--- src/rtl/dmem_pkg.sv ---
// rtl/dmem_pkg.sv - shared constants and FSM encoding for the data-memory arbiter
package dmem_pkg;

    localparam int MEM_DEPTH  = 4096;
    localparam int DEF_ADDR_W = $clog2(MEM_DEPTH);
    localparam int DEF_DATA_W = 12;
    localparam int DEF_BUS_W  = 17;

    typedef enum logic [1:0] {
        ST_IDLE  = 2'd0,
        ST_ISSUE = 2'd1,
        ST_WAIT  = 2'd2,
        ST_RESP  = 2'd3
    } arb_state_t;

endpackage

--- src/rtl/rr_pick.sv ---
// rtl/rr_pick.sv - combinational round-robin selector, search starts at ptr and wraps
module rr_pick #(
    parameter int N     = 4,
    parameter int IDX_W = $clog2(N)
) (
    input  logic [N-1:0]     req,
    input  logic [IDX_W-1:0] ptr,
    output logic [N-1:0]     winner,
    output logic [IDX_W-1:0] idx,
    output logic             valid
);

    logic [IDX_W-1:0] cand;

    always_comb begin
        winner = '0;
        idx    = '0;
        valid  = 1'b0;
        cand   = '0;
        for (int i = 0; i < N; i++) begin
            cand = IDX_W'((int'(ptr) + i) % N);
            if (!valid && req[cand]) begin
                valid = 1'b1;
                idx   = cand;
            end
        end
        if (valid) begin
            winner = N'(1) << idx;
        end
    end

endmodule

--- src/rtl/dmem_arbiter.sv ---
// rtl/dmem_arbiter.sv - round-robin arbiter sharing the single-port data memory between cores
module dmem_arbiter
    import dmem_pkg::*;
#(
    parameter int NUM_CORES = 4,
    parameter int ADDR_W    = DEF_ADDR_W,
    parameter int DATA_W    = DEF_DATA_W,
    parameter int BUS_W     = DEF_BUS_W
) (
    input  logic                           clk,
    input  logic                           rst_n,
    input  logic                           mem_ready,
    input  logic [NUM_CORES-1:0]           req,
    input  logic [NUM_CORES-1:0]           we,
    input  logic [NUM_CORES*ADDR_W-1:0]    addr,
    input  logic [NUM_CORES*BUS_W-1:0]     wdata,
    output logic [NUM_CORES-1:0]           gnt,
    output logic [NUM_CORES-1:0]           rvalid,
    output logic [DATA_W-1:0]              rdata,
    output logic                           mem_we,
    output logic [ADDR_W-1:0]              mem_addr,
    output logic [DATA_W-1:0]              mem_wdata,
    input  logic [DATA_W-1:0]              mem_rdata
);

    localparam int IDX_W = $clog2(NUM_CORES);

    arb_state_t             state, state_n;
    logic [IDX_W-1:0]       ptr, ptr_n;
    logic [IDX_W-1:0]       cur_idx, cur_idx_n;
    logic                   cur_we, cur_we_n;
    logic [NUM_CORES-1:0]   gnt_n, rvalid_n;
    logic [DATA_W-1:0]      rdata_n, mem_wdata_n;
    logic [ADDR_W-1:0]      mem_addr_n;
    logic                   mem_we_n;

    logic [NUM_CORES-1:0]   pick_onehot;
    logic [IDX_W-1:0]       pick_idx;
    logic                   pick_valid;

    logic [ADDR_W-1:0]      addr_a  [NUM_CORES];
    logic [DATA_W-1:0]      wdata_a [NUM_CORES];
    logic [NUM_CORES-1:0]   wdata_hi_par;
    logic                   unused_wdata_hi;

    // Only the low DATA_W bits of each bus word reach the memory.
    for (genvar i = 0; i < NUM_CORES; i++) begin : g_unpack
        assign addr_a[i]       = addr[i*ADDR_W +: ADDR_W];
        assign wdata_a[i]      = wdata[i*BUS_W +: DATA_W];
        assign wdata_hi_par[i] = ^wdata[i*BUS_W+DATA_W +: BUS_W-DATA_W];
    end
    assign unused_wdata_hi = ^wdata_hi_par;

    rr_pick #(
        .N     (NUM_CORES),
        .IDX_W (IDX_W)
    ) u_rr_pick (
        .req    (req),
        .ptr    (ptr),
        .winner (pick_onehot),
        .idx    (pick_idx),
        .valid  (pick_valid)
    );

    always_comb begin
        state_n     = state;
        ptr_n       = ptr;
        cur_idx_n   = cur_idx;
        cur_we_n    = cur_we;
        gnt_n       = '0;
        rvalid_n    = '0;
        rdata_n     = rdata;
        mem_we_n    = 1'b0;
        mem_addr_n  = mem_addr;
        mem_wdata_n = mem_wdata;
        case (state)
            ST_IDLE: begin
                if (mem_ready && pick_valid) begin
                    state_n     = ST_ISSUE;
                    gnt_n       = pick_onehot;
                    mem_we_n    = we[pick_idx];
                    mem_addr_n  = addr_a[pick_idx];
                    mem_wdata_n = wdata_a[pick_idx];
                    cur_idx_n   = pick_idx;
                    cur_we_n    = we[pick_idx];
                    ptr_n       = (pick_idx == IDX_W'(NUM_CORES-1)) ? '0 : pick_idx + 1'b1;
                end
            end
            ST_ISSUE: begin
                state_n = cur_we ? ST_IDLE : ST_WAIT;
            end
            ST_WAIT: begin
                // Memory output is registered, so read data is valid one cycle after ISSUE.
                rdata_n  = mem_rdata;
                rvalid_n = NUM_CORES'(1) << cur_idx;
                state_n  = ST_RESP;
            end
            ST_RESP: begin
                state_n = ST_IDLE;
            end
            default: begin
                state_n = ST_IDLE;
            end
        endcase
    end

    always_ff @(posedge clk or negedge rst_n) begin
        if (!rst_n) begin
            state     <= ST_IDLE;
            ptr       <= '0;
            cur_idx   <= '0;
            cur_we    <= 1'b0;
            gnt       <= '0;
            rvalid    <= '0;
            rdata     <= '0;
            mem_we    <= 1'b0;
            mem_addr  <= '0;
            mem_wdata <= '0;
        end else begin
            state     <= state_n;
            ptr       <= ptr_n;
            cur_idx   <= cur_idx_n;
            cur_we    <= cur_we_n;
            gnt       <= gnt_n;
            rvalid    <= rvalid_n;
            rdata     <= rdata_n;
            mem_we    <= mem_we_n;
            mem_addr  <= mem_addr_n;
            mem_wdata <= mem_wdata_n;
        end
    end

endmodule

--- config.mk ---
export PLATFORM = ihp-sg13g2
export DESIGN_NAME = dmem_arbiter
export DESIGN_NICKNAME = d
export VERILOG_FILES = /design/src/rtl/dmem_pkg.sv /design/src/rtl/rr_pick.sv /design/src/rtl/dmem_arbiter.sv
export SDC_FILE = /design/constraint.sdc
export NUM_CORES = 1
export LEC_CHECK = 0
export ABC_AREA = 1
export BUFFER_PORTS_ARGS = -buffer_cell sg13g2_buf_2
export CAP_MARGIN = 20
export CORE_MARGIN = 25
export CORE_UTILIZATION = 47
export DETAILED_ROUTE_END_ITERATION = 8
export GPL_TIMING_DRIVEN = 0
export PLACE_DENSITY = 0.84
export SLEW_MARGIN = 20
export SYNTH_ARGS = -nofsm -noshare
export SYNTH_HDL_FRONTEND = slang
export SYNTH_SLANG_ARGS = --single-unit
--- constraint.sdc ---
create_clock -name clk -period 1.4 [get_ports clk]
set_clock_uncertainty 0.05 [all_clocks]
set_input_delay 0 -clock clk [delete_from_list [all_inputs] [get_ports clk]]
set_output_delay 0 -clock clk [all_outputs]
set_load 0.01 [all_outputs]
# Word-level counts from Yosys, hierarchy flattened
# Cells that the tools add are included.
dict set report word_totals {
  n_memories 0
  inputBits 139
  reg_bits 52
  mem_bits_rw 0
  latchBits 0
  romBits 0
  out_inout_bits 45
  wordCells 71
}
dict set report classes {
  n_eq_ne 5
  addsub 4
  n_mul 0
  magnitude_cmp 6
  shift 2
  div_mod_pow 0
  mux 34
  n_reduce_logical 9
  bitwise 1
}
# cell count
set op_table {}
lappend op_table {{$bmux W12 S2} 2}
lappend op_table {{$mux W12} 4}
lappend op_table {{$mux W4} 4}
lappend op_table {{$lt A2 B3 Y1 const B} 5}
lappend op_table {{$mux W2} 7}
lappend op_table {{$mux W1} 11}
lappend op_table {{$bmux W1 S2} 5}
lappend op_table {{$pmux W2 S4} 1}
lappend op_table {{$shl A1 B2 Y4 const A} 2}
lappend op_table {{$eq A2 B2 Y1 const B} 3}
lappend op_table {{$add A2 B1 Y2 const B} 2}
lappend op_table {{$add A2 B2 Y2 const B} 2}
lappend op_table {{$logic_and A1 B1 Y1} 4}
lappend op_table {{$ge A3 B3 Y1 const B} 1}
lappend op_table {{$logic_not A1 Y1} 3}
lappend op_table {{$not A2 Y3} 1}
lappend op_table {{$eq A2 B1 Y1 const B} 1}
lappend op_table {{$logic_not A2 Y1} 1}
lappend op_table {{$ne A2 B2 Y1 const B} 1}
lappend op_table {{$reduce_and A2 Y1} 1}

# Logic depth before layout (Yosys ltp)
# Gate-level depths: netlist (run 1).
dict set report depth {
  ltp_word 16
  ltp_mapped 16
}

# By module
# Synthesis (run 1) repeated with hierarchy kept, for this count alone.
dict set report hier_totals {
  cells_unflattened 503
  hier_area_um2 6145.4
}
# mod cells_each n_inst area_each_um2
set by_module_without_submodules {}
lappend by_module_without_submodules {dmem_arbiter 443 1 5646.4}
lappend by_module_without_submodules {rr_pick 60 1 499.0}

# Least setup slack after synthesis (run 1)
# Ideal clock, no wire load.
dict set report synth_timing {
  kind {register to register}
  startpoint {reg ptr[0]}
  endpoint {reg mem_wdata[4]}
  path_stages_with_launch 14
  arrival_time_ps 1144
  setup_slack_ps 87
  t_required_ps 1230
  path_cell_list {dfrbpq_1 buf_8 inv_8 nand2_1 nand2_2 nand2_1 nand2_2 o21ai_1 nand2_2 nor2_2 buf_8 a21oi_2 nor2b_1 nor2_1}
}
dict set report synth_via {
  elab_chain_len 16
  elab_cells_between_ends 31
  cone_classes {3 x add/sub; 19 x mux; 1 x bitwise; 8 x reduce/logical}
}
# element line_no
set synth_rtl {}
lappend synth_rtl {{start: declaration} dmem_arbiter.sv:29} ;# logic [IDX_W-1:0] ptr, ptr_n;
lappend synth_rtl {{start signal: assignment} dmem_arbiter.sv:121} ;# ptr <= ptr_n;
lappend synth_rtl {{branches (longest 16 deep; another with $add A2 B1 Y2)} n/a}
lappend synth_rtl {{end signal: assignment} dmem_arbiter.sv:129} ;# mem_wdata <= mem_wdata_n;
lappend synth_rtl {{end: declaration} dmem_arbiter.sv:22} ;# output logic [DATA_W-1:0] mem_wdata,
# Several ways; the timed one is not identified. The select of a mux whose other input is x is not followed.
# A chain may end at the register's enable or synchronous reset.

# Final worst setup path (run 1)
dict set report layout_timing {
  startpoint {reg ptr[0]}
  endpoint {reg mem_wdata[0]}
}
# Same word-level chain as after synthesis.

==> results of run 1 <==
## kinds of logic after synthesis
family,count (synthesis)
buf+inv,45
mux,12
compound gates,30
simple gates,246
xor+xnor,2
flops,52
## layer usage
layer / part of all wire / routed length, um / up-vias
Metal1: - / - / 1888
Metal3: 0.42 / 9434 / 275
Metal4: 0.10 / 2298 / 8
Metal2: 0.48 / 10890 / 1909
Metal5: 0.0026 / 59 / -
## state kept, by name (all words and copies together) (netlist names)
| name | count |
|---|---|
| mem_addr | 12 |
| cur_we | 1 |
| gnt | 4 |
| mem_we | 1 |
| mem_wdata | 12 |
| ptr | 2 |
| rvalid | 4 |
| rdata | 12 |
| cur_idx | 2 |
| state | 2 |
## cell usage in the layout (no fill, tap or decap), drive strengths merged
| cell | n |
|---|---|
| nor2 | 73 |
| nand2b | 1 |
| dlygate4sd3 | 52 |
| buf | 259 |
| inv | 26 |
| xor2 | 1 |
| nand4 | 1 |
| mux2 | 12 |
| o21ai | 9 |
| dfrbpq | 52 |
| nor2b | 23 |
| nor3 | 12 |
| nand3 | 62 |
| nand2 | 74 |
| xnor2 | 1 |
| a21oi | 21 |
## worst paths after layout
check	start	endpoint	slack (ns)	cells past startpoint
max in group asynchronous	rst_n	rdata[8]	0.60	4
worst min register to register	cur_idx[1]	rvalid[0]	0.21	1
min in group asynchronous	rst_n	mem_wdata[8]	0.12	2
worst max register to register	ptr[0]	mem_wdata[0]	-0.41	15
worst min-delay path	wdata[27]	mem_wdata[10]	-0.005	5
worst max-delay path	ptr[0]	mem_wdata[0]	-0.41	15
## worst register-to-register path, stage delays in order (launching register included)
cell	delay, ns
dfrbpq_2	0.23
buf_16	0.09
inv_8	0.03
nand2_2	0.05
nand2_2	0.08
nor2_2	0.12
nand4_1	0.20
nand2_1	0.13
nor2b_2	0.09
nor2_2	0.16
buf_8	0.13
buf_16	0.08
nand2_2	0.06
nand3_1	0.08
nor2_2	0.05
nor2_2	0.06
## repair_timing
action / in CTS / in global routing
resized for setup: 123 / 23
pin swaps: 38 / 25
setup buffers: 24 / 14
hold buffers: 49 / 3
endpoints found under the hold margin: 32 / 3
setup endpoints to repair: 34 / 34
## metrics by stage
step	hold WS [ns]	setup TNS (ns)
floorplan	0.04701	0
global placement	0.1483	-2.398
detailed placement	0.1473	-20.90
CTS	0.0003007	-3.436
global route	-0.008387	-13.88
finish	-0.004744	-10.16
## final cells by class
cell class,count,area share
buffer,22,0.04380
clock inverter,4,0.002295
sequential,52,0.2687
inverter,22,0.01473
timing repair buffer,280,0.3617
clock buffer,9,0.01377
multi-input combinational,290,0.2949
==> impl_metrics.toml, run 1 <==
[yosys]
synth_xor_area_frac = 0.005253
syn_area_um2 = 5527
synth.ff_latch_count = 52
synth-simple-area-share = 0.3644
yosys_warnings = 1
synth_compound_area_frac = 0.05712
synth.area.top_cells = "dfrbpq_1 46%, nand3_1 10%, nor2_1 9.2%"
synth_mux_area_frac = 0.03940
synthFlopType = "dfrbpq_1"
synth_comb_area_leader = "simple AND/OR/NAND/NOR gates"
yosys.area.top_type = "dfrbpq_1"
ys_seq_area_frac = 0.4609
synth_common_cells = "70 x nor2_1, 65 x nand2_1, 62 x nand3_1, 52 x dfrbpq_1, 22 x nor2b_1"
synth_top_area_frac = 0.4609
synthCells = 387
ys_types = 23
synth.most_common_cell = "nor2_1"
avgSynthCellArea_um2 = 14.28
syn_nets = 526

[timing]
setup_ws_ns = -0.4093
setup_viol = 34
slew_headroom = 0.8965
period_needed_ns = 1.809
min_period_over_period = 1.292
drv_fanout = 0
hold_violations = 1
grt_setup_unrepaired = "true"
fmax_mhz = 552.7
slew_violations = 0
worst_pin_slew_ns = 0.2595
hold-worst-slack_ns = -0.004744

[critical_path]
slowest_stage = "dfrbpq_2"
arrival_ns = 1.88
cp_num_buf_inv = 4
cp_top_family = "simple AND/OR/NAND/NOR gates"
worstSetupEndpointType = "flip-flop"
crit_required_ns = 1.47
path_common_cell = "nor2_2"
startpoint_type = "flip-flop"
cpPeakStageDelay_ns = 0.23
path_cells = "buf_16 -> inv_8 -> nand2_2 -> nand2_2 -> nor2_2 -> nand4_1 -> nand2_1 -> nor2b_2 -> nor2_2 -> buf_8 -> buf_16 -> nand2_2 -> nand3_1 -> nor2_2 -> nor2_2"
crit_fanout = 8
crit_type = "reg -> reg"

[clocking]
h-tree-depth = 3
cts_tree = "done"
cts.sinks = 52
cts_inserted_buffers = 9
worstSkewPairLatency_ns = 0.24
clk_path_buf_depth = 2
clk_pin_slew_worst_paths_ns = 0.06
root_buffer = "buf_4"

[grt]
track_usage = 0.1089
grt_pass1_vias = 3954
grt_overflow_total = 0
busiest_layer = "Metal2"
grt_max_degree = 9
antenna_found_initial = 0
grt_use_metal4 = 0.01268
grtUsagemetal3 = 0.1631
grt_first_pass_wirelength_um = 30460
use_metal2 = 0.2738

[finish]
fin_util = 0.8298
final_nets = 816
multi_input_area_um2 = 2798
fin_cells = 679
design_area_um2 = 9486
filler_cell_count = 370
drive_gt1_frac = 0.4433
areaGrowthSynthToFinish_pct = 71.63
diodes = 0
seq_area_um2 = 2549

[floorplan]
core.rowCount = 28
core_um2 = 11430
ios = 184
start_util = 0.4835
dieWidth_um = 158.4
die_area_um2 = 25100
tapCellCount = 0
die_h_um = 158.4

[drt]
wirelength_um = 22680
drt_iter0_drc = 356
final_antenna_net_count = 0
drc = 0
vias_per_cell = 6.009
wl_per_cell_um = 33.40
vias = 4080
first_pass_iters = 5

[min_path]
hp-class = "in -> reg"

[run_status]
violations = "hold timing, setup timing"
outcome = "finished, violations left"

[placement]
port_buffers = 163
dp.cells = 579
place_congestion = 0.5935
placed_area_um2 = 7216
dp_hpwl_um = 14770
dpl_worst_slack_ns = -0.7296

[flow_run]
max_cap_violations = 0
Power of run 1 is not shown: default switching activity piles up to over one toggle a cycle in this logic, so the estimate is an artifact.
==> inputs of run 2 (changes only) <==
--- a/config.mk
+++ b/config.mk
@@ -9,11 +9,12 @@
 export BUFFER_PORTS_ARGS = -buffer_cell sg13g2_buf_2
 export CAP_MARGIN = 20
 export CORE_MARGIN = 25
-export CORE_UTILIZATION = 47
+export CORE_UTILIZATION = 43
 export DETAILED_ROUTE_END_ITERATION = 8
 export GPL_TIMING_DRIVEN = 0
-export PLACE_DENSITY = 0.84
+export PLACE_DENSITY = 0.81
 export SLEW_MARGIN = 20
 export SYNTH_ARGS = -nofsm -noshare
 export SYNTH_HDL_FRONTEND = slang
 export SYNTH_SLANG_ARGS = --single-unit
+export TNS_END_PERCENT = 30
==> constraint.sdc (replaced) <==
create_clock -name clk -period 1.5 [get_ports clk]
set_clock_uncertainty 0.05 [all_clocks]
set_input_delay 0 -clock clk [delete_from_list [all_inputs] [get_ports clk]]
set_output_delay 0 -clock clk [all_outputs]
set_load 0.01 [all_outputs]
==> impl_metrics.toml, run 2 (synthesis gave the netlist of run 1 again) <==
[run_status]
outcome = "finished, violations left"
violations = "setup timing"

[timing]
hold_violations = 0
worst_pin_slew_ns = 0.2556
setup_ws_ns = -0.1658
fmax_mhz = 600.3
setup_viol = 28
period_needed_ns = 1.666
slew_headroom = 0.8981
drv_fanout = 0
min_period_over_period = 1.111
grt_setup_unrepaired = "true"
slew_violations = 0

[drt]
vias = 3854
drc = 0
route.metal3.wl_um = 8390
metal2_length_um = 10630
final_antenna_net_count = 0
vias_per_cell = 5.718
wl_per_cell_um = 30.69
wirelength_um = 20680
dr_wl_metal4_um = 1655
first_pass_iters = 4
drt_iter0_drc = 259

[floorplan]
core.rowCount = 29
die_area_um2 = 26690
start_util = 0.4470
core_um2 = 12370
ios = 184
dieWidth_um = 163.4
die_h_um = 163.4
tapCellCount = 0

[placement]
dpl_worst_slack_ns = -0.6263
placed_area_um2 = 7216
place_congestion = 0.5948
port_buffers = 163
dp_hpwl_um = 14780
dp.cells = 579

[critical_path]
crit_required_ns = 1.57
rr_startpoint = "ptr[0]"
timing.rr.end = "mem_wdata[6]"
reg2reg_setup_slack_ns = -0.17
path_common_cell = "buf_16"
cp-startpoint = "ptr[0]"
endpoint = "mem_wdata[6]"
slowest_stage = "dfrbpq_2"
crit_type = "reg -> reg"
cpPeakStageDelay_ns = 0.21
arrival_ns = 1.74
crit_fanout = 8
reg2reg_depth = 14
worstSetupEndpointType = "flip-flop"
path_cells = "buf_16 -> xnor2_1 -> nand2_2 -> nand2_2 -> o21ai_1 -> nand2_2 -> buf_8 -> buf_16 -> buf_16 -> buf_16 -> nand3_1 -> nand3_1 -> nor2b_1 -> nor2_1"
startpoint_type = "flip-flop"

[finish]
drive_gt1_frac = 0.4273
filler_cell_count = 509
areaGrowthSynthToFinish_pct = 67.79
final_nets = 811
fin_util = 0.7500
layout_common_cells = "179 x buf_2, 62 x nor2_1, 62 x nand3_1, 62 x dlygate4sd3_1, 51 x dfrbpq_1"
layout_commonest_cell = "buf_2"
design_area_um2 = 9273
diodes = 0
fin_cells = 674
largestRegisters = "mem_addr: 12 flops, mem_wdata: 12 flops, rdata: 12 flops"

[grt]
grt_first_pass_wirelength_um = 29410
track_usage = 0.1015
grt_overflow_total = 0
grt_max_degree = 9
grt_pass1_vias = 3889
antenna_found_initial = 0

[clocking]
cts_inserted_buffers = 9
h-tree-depth = 3
clk_path_buf_depth = 2
cts_tree = "done"
worstSkewPairLatency_ns = 0.24
cts.sinks = 52
root_buffer = "buf_4"
clk_pin_slew_worst_paths_ns = 0.05

[min_path]
hp-class = "in -> reg"

[flow_run]
max_cap_violations = 0
## run 2: metal layers
| layer | part of all wire | track usage |
|---|---|---|
| Metal5 | 0.000097 | 0 |
| Metal3 | 0.41 | 0.1493 |
| Metal4 | 0.080 | 0.01317 |
| Metal2 | 0.51 | 0.2574 |
## run 2: worst min-delay path by stage
| stage | start | end | depth (start not counted) |
|---|---|---|---|
| after floorplan | rst_n | cur_idx[0] | 0 |
| after global placement | mem_rdata[11] | rdata[11] | 2 |
| after detailed placement | mem_rdata[7] | rdata[7] | 2 |
| after CTS | wdata[25] | mem_wdata[8] | 4 |
| after global routing | addr[1] | mem_addr[1] | 5 |
| final | wdata[5] | mem_wdata[5] | 5 |
## run 2: stage by stage
stage                     hold WS (ns)   TNS [ns]
after global placement          0.1473  -0.005233
final                         0.005446     -2.856
after global routing          0.004845     -6.046
after floorplan                0.04701          0
after CTS                    0.0008733     -2.294
after detailed placement        0.1486     -17.19
## run 2: timing repair
item	CTS	global route
hold buffers	58	4
hold endpoints to repair	34	3
setup buffers	18	5
gates resized for setup	85	40
setup endpoints to repair	34	34
pin swaps	22	22
## run 2: final cells by class
class                   count  area [um^2]  area share
inverters                  22        139.7     0.01507
clock buffers               9        130.6     0.01409
repair buffers            276         3322      0.3582
multi-input cells         290         2756      0.2972
clock inverters             4        21.77    0.002348
flip-flops and latches     52         2549      0.2749
plain buffers              21        353.8     0.03815
## run 2: worst max-delay path, delay by kind of cell, from the launching register on
family,cells,cell delay [ns]
AOI/OAI and AO/OA,1,0.12
xor gates and xnor gates,1,0.15
buffers and inverters,5,0.42
DFF,1,0.21
and+or+nand+nor,7,0.60
Power of run 2 is left out for the same reason.
==> inputs of run 3 (changes only) <==
--- a/config.mk
+++ b/config.mk
@@ -8,11 +8,13 @@
 export ABC_AREA = 1
 export BUFFER_PORTS_ARGS = -buffer_cell sg13g2_buf_2
 export CAP_MARGIN = 20
+export CELL_PAD_IN_SITES_DETAIL_PLACEMENT = 2
+export CELL_PAD_IN_SITES_GLOBAL_PLACEMENT = 2
 export CORE_MARGIN = 25
-export CORE_UTILIZATION = 43
+export CORE_UTILIZATION = 24
 export DETAILED_ROUTE_END_ITERATION = 8
 export GPL_TIMING_DRIVEN = 0
-export PLACE_DENSITY = 0.81
+export PLACE_DENSITY = 0.79
 export SLEW_MARGIN = 20
 export SYNTH_ARGS = -nofsm -noshare
 export SYNTH_HDL_FRONTEND = slang
==> impl_metrics.toml, run 3 (synthesis gave the netlist of run 1 again) <==
[run_status]
outcome = "finished, violations left"
violations = "setup timing"

[timing]
hold_violations = 0
grt_setup_unrepaired = "true"
slew_violations = 0
worst_pin_slew_ns = 0.2648
fmax_mhz = 598.5
setup_ws_ns = -0.1710
min_period_over_period = 1.114
slew_headroom = 0.8944
period_needed_ns = 1.671
drv_fanout = 0
setup_viol = 27

[drt]
vias = 3509
first_pass_iters = 4
wirelength_um = 23300
drt_iter0_drc = 167
wl_per_cell_um = 36.29
vias_per_cell = 5.466
drc = 0
final_antenna_net_count = 0

[finish]
final_nets = 779
layout_commonest_cell = "buf_2"
design_area_um2 = 8947
largestRegisters = "mem_addr: 12 flops, mem_wdata: 12 flops, rdata: 12 flops"
drive_gt1_frac = 0.4875
diodes = 0
fin_util = 0.4014
layout_common_cells = "185 x buf_2, 62 x nand3_1, 58 x nor2_1, 50 x dfrbpq_1, 38 x nand2_1"
areaGrowthSynthToFinish_pct = 61.88

[clocking]
cts_tree = "done"
worstSkewPairLatency_ns = 0.17
clk_path_buf_depth = 2
cts.sinks = 52
h-tree-depth = 3
cts_inserted_buffers = 9
clk_pin_slew_worst_paths_ns = 0.04
root_buffer = "buf_8"

[floorplan]
core.rowCount = 39
tapCellCount = 0
start_util = 0.2479
die_area_um2 = 40700
dieWidth_um = 201.8
core_um2 = 22290
die_h_um = 201.8
ios = 184

[critical_path]
worstSetupEndpointType = "flip-flop"
reg2reg_setup_slack_ns = -0.17
slowest_stage = "dfrbpq_2"
crit_required_ns = 1.51
cpPeakStageDelay_ns = 0.21
crit_fanout = 8
path_common_cell = "buf_16"
startpoint_type = "flip-flop"
arrival_ns = 1.68
path_cells = "buf_16 -> buf_1 -> xor2_1 -> nand2_2 -> nand2_2 -> o21ai_1 -> nand2_2 -> buf_8 -> buf_16 -> buf_16 -> buf_16 -> nand3_1 -> nand3_1 -> nor2_2 -> nor2_2"
crit_type = "reg -> reg"

[grt]
antenna_found_initial = 0
grt_overflow_total = 0
grt_max_degree = 9
track_usage = 0.07298
grt_pass1_vias = 3896
grt_first_pass_wirelength_um = 32730

[placement]
place_congestion = 0.5903
placed_area_um2 = 7216
dp_hpwl_um = 18630
port_buffers = 163

[min_path]
hp-class = "in -> reg"

[flow_run]
max_cap_violations = 0
## run 3: cell types whose count changed in the layout (fill, tap and decap cells not counted), moves of 6 or more
cell,previous run,this run
buf_1,24,30
dlygate4sd3_1,62,14
buf_8,17,28
buf_4,16,5
buf_2,179,185
## run 3: final timing paths
kind,start,endpoint,cells after the start
worst max-delay path,ptr[0],mem_addr[10],15
worst min-delay path,wdata[54],mem_wdata[3],5
worst max register to register,ptr[0],mem_addr[10],15
worst min register to register,cur_idx[1],rvalid[1],1
max in group asynchronous,rst_n,gnt[0],4
min in group asynchronous,rst_n,mem_wdata[8],2
## run 3: critical path: cells and delay by family (launching register included)
family | cells | cell delay, ns
simple gates | 7 | 0.56
xor+xnor | 1 | 0.11
flops | 1 | 0.21
buf+inv | 6 | 0.49
compound gates | 1 | 0.13
## run 3: metrics by stage
stage	hold WS, ns	std cells	TNS [ns]	worst slack (ns)
6_report	0.04609	642	-2.969	-0.1710
5_1_grt	0.04176	642	-6.859	-0.2799
4_1_cts	0.009434	631	-2.155	-0.1249
3_5_place_dp	0.1450	579	-22.66	-0.8245
3_3_place_gp	0.1471	550	-2.357	-0.1125
2_1_floorplan	0.04701	387	0	0.1865
## run 3: layer usage
layer / up-vias / track usage / wire length [um]
Metal1: 1811 / - / -
Metal2: 1665 / 0.1775 / 12530
Metal3: 33 / 0.1203 / 10540
Metal4: 0 / 0 / 231
Metal5: - / 0 / 0
## run 3: area by class of cell
cell class / count / area [um^2]
Buffer: 22 / 390.1
Clock buffer: 9 / 212.3
Clock inverter: 4 / 21.77
Fill cell: 1530 / 13340
Inverter: 22 / 157.9
Multi-Input combinational cell: 290 / 2814
Sequential cell: 52 / 2551
Timing Repair Buffer: 243 / 2800
## run 3: what timing repair did
item / CTS / global route
pin swaps: 24 / 36
hold buffers: 14 / 0
hold endpoints to repair: 14 / 0
setup buffers: 28 / 12
gates cloned: 0 / 0
resized for setup: 107 / 49
setup endpoints to repair: 34 / 34
Power of run 3 is left out for the same reason.
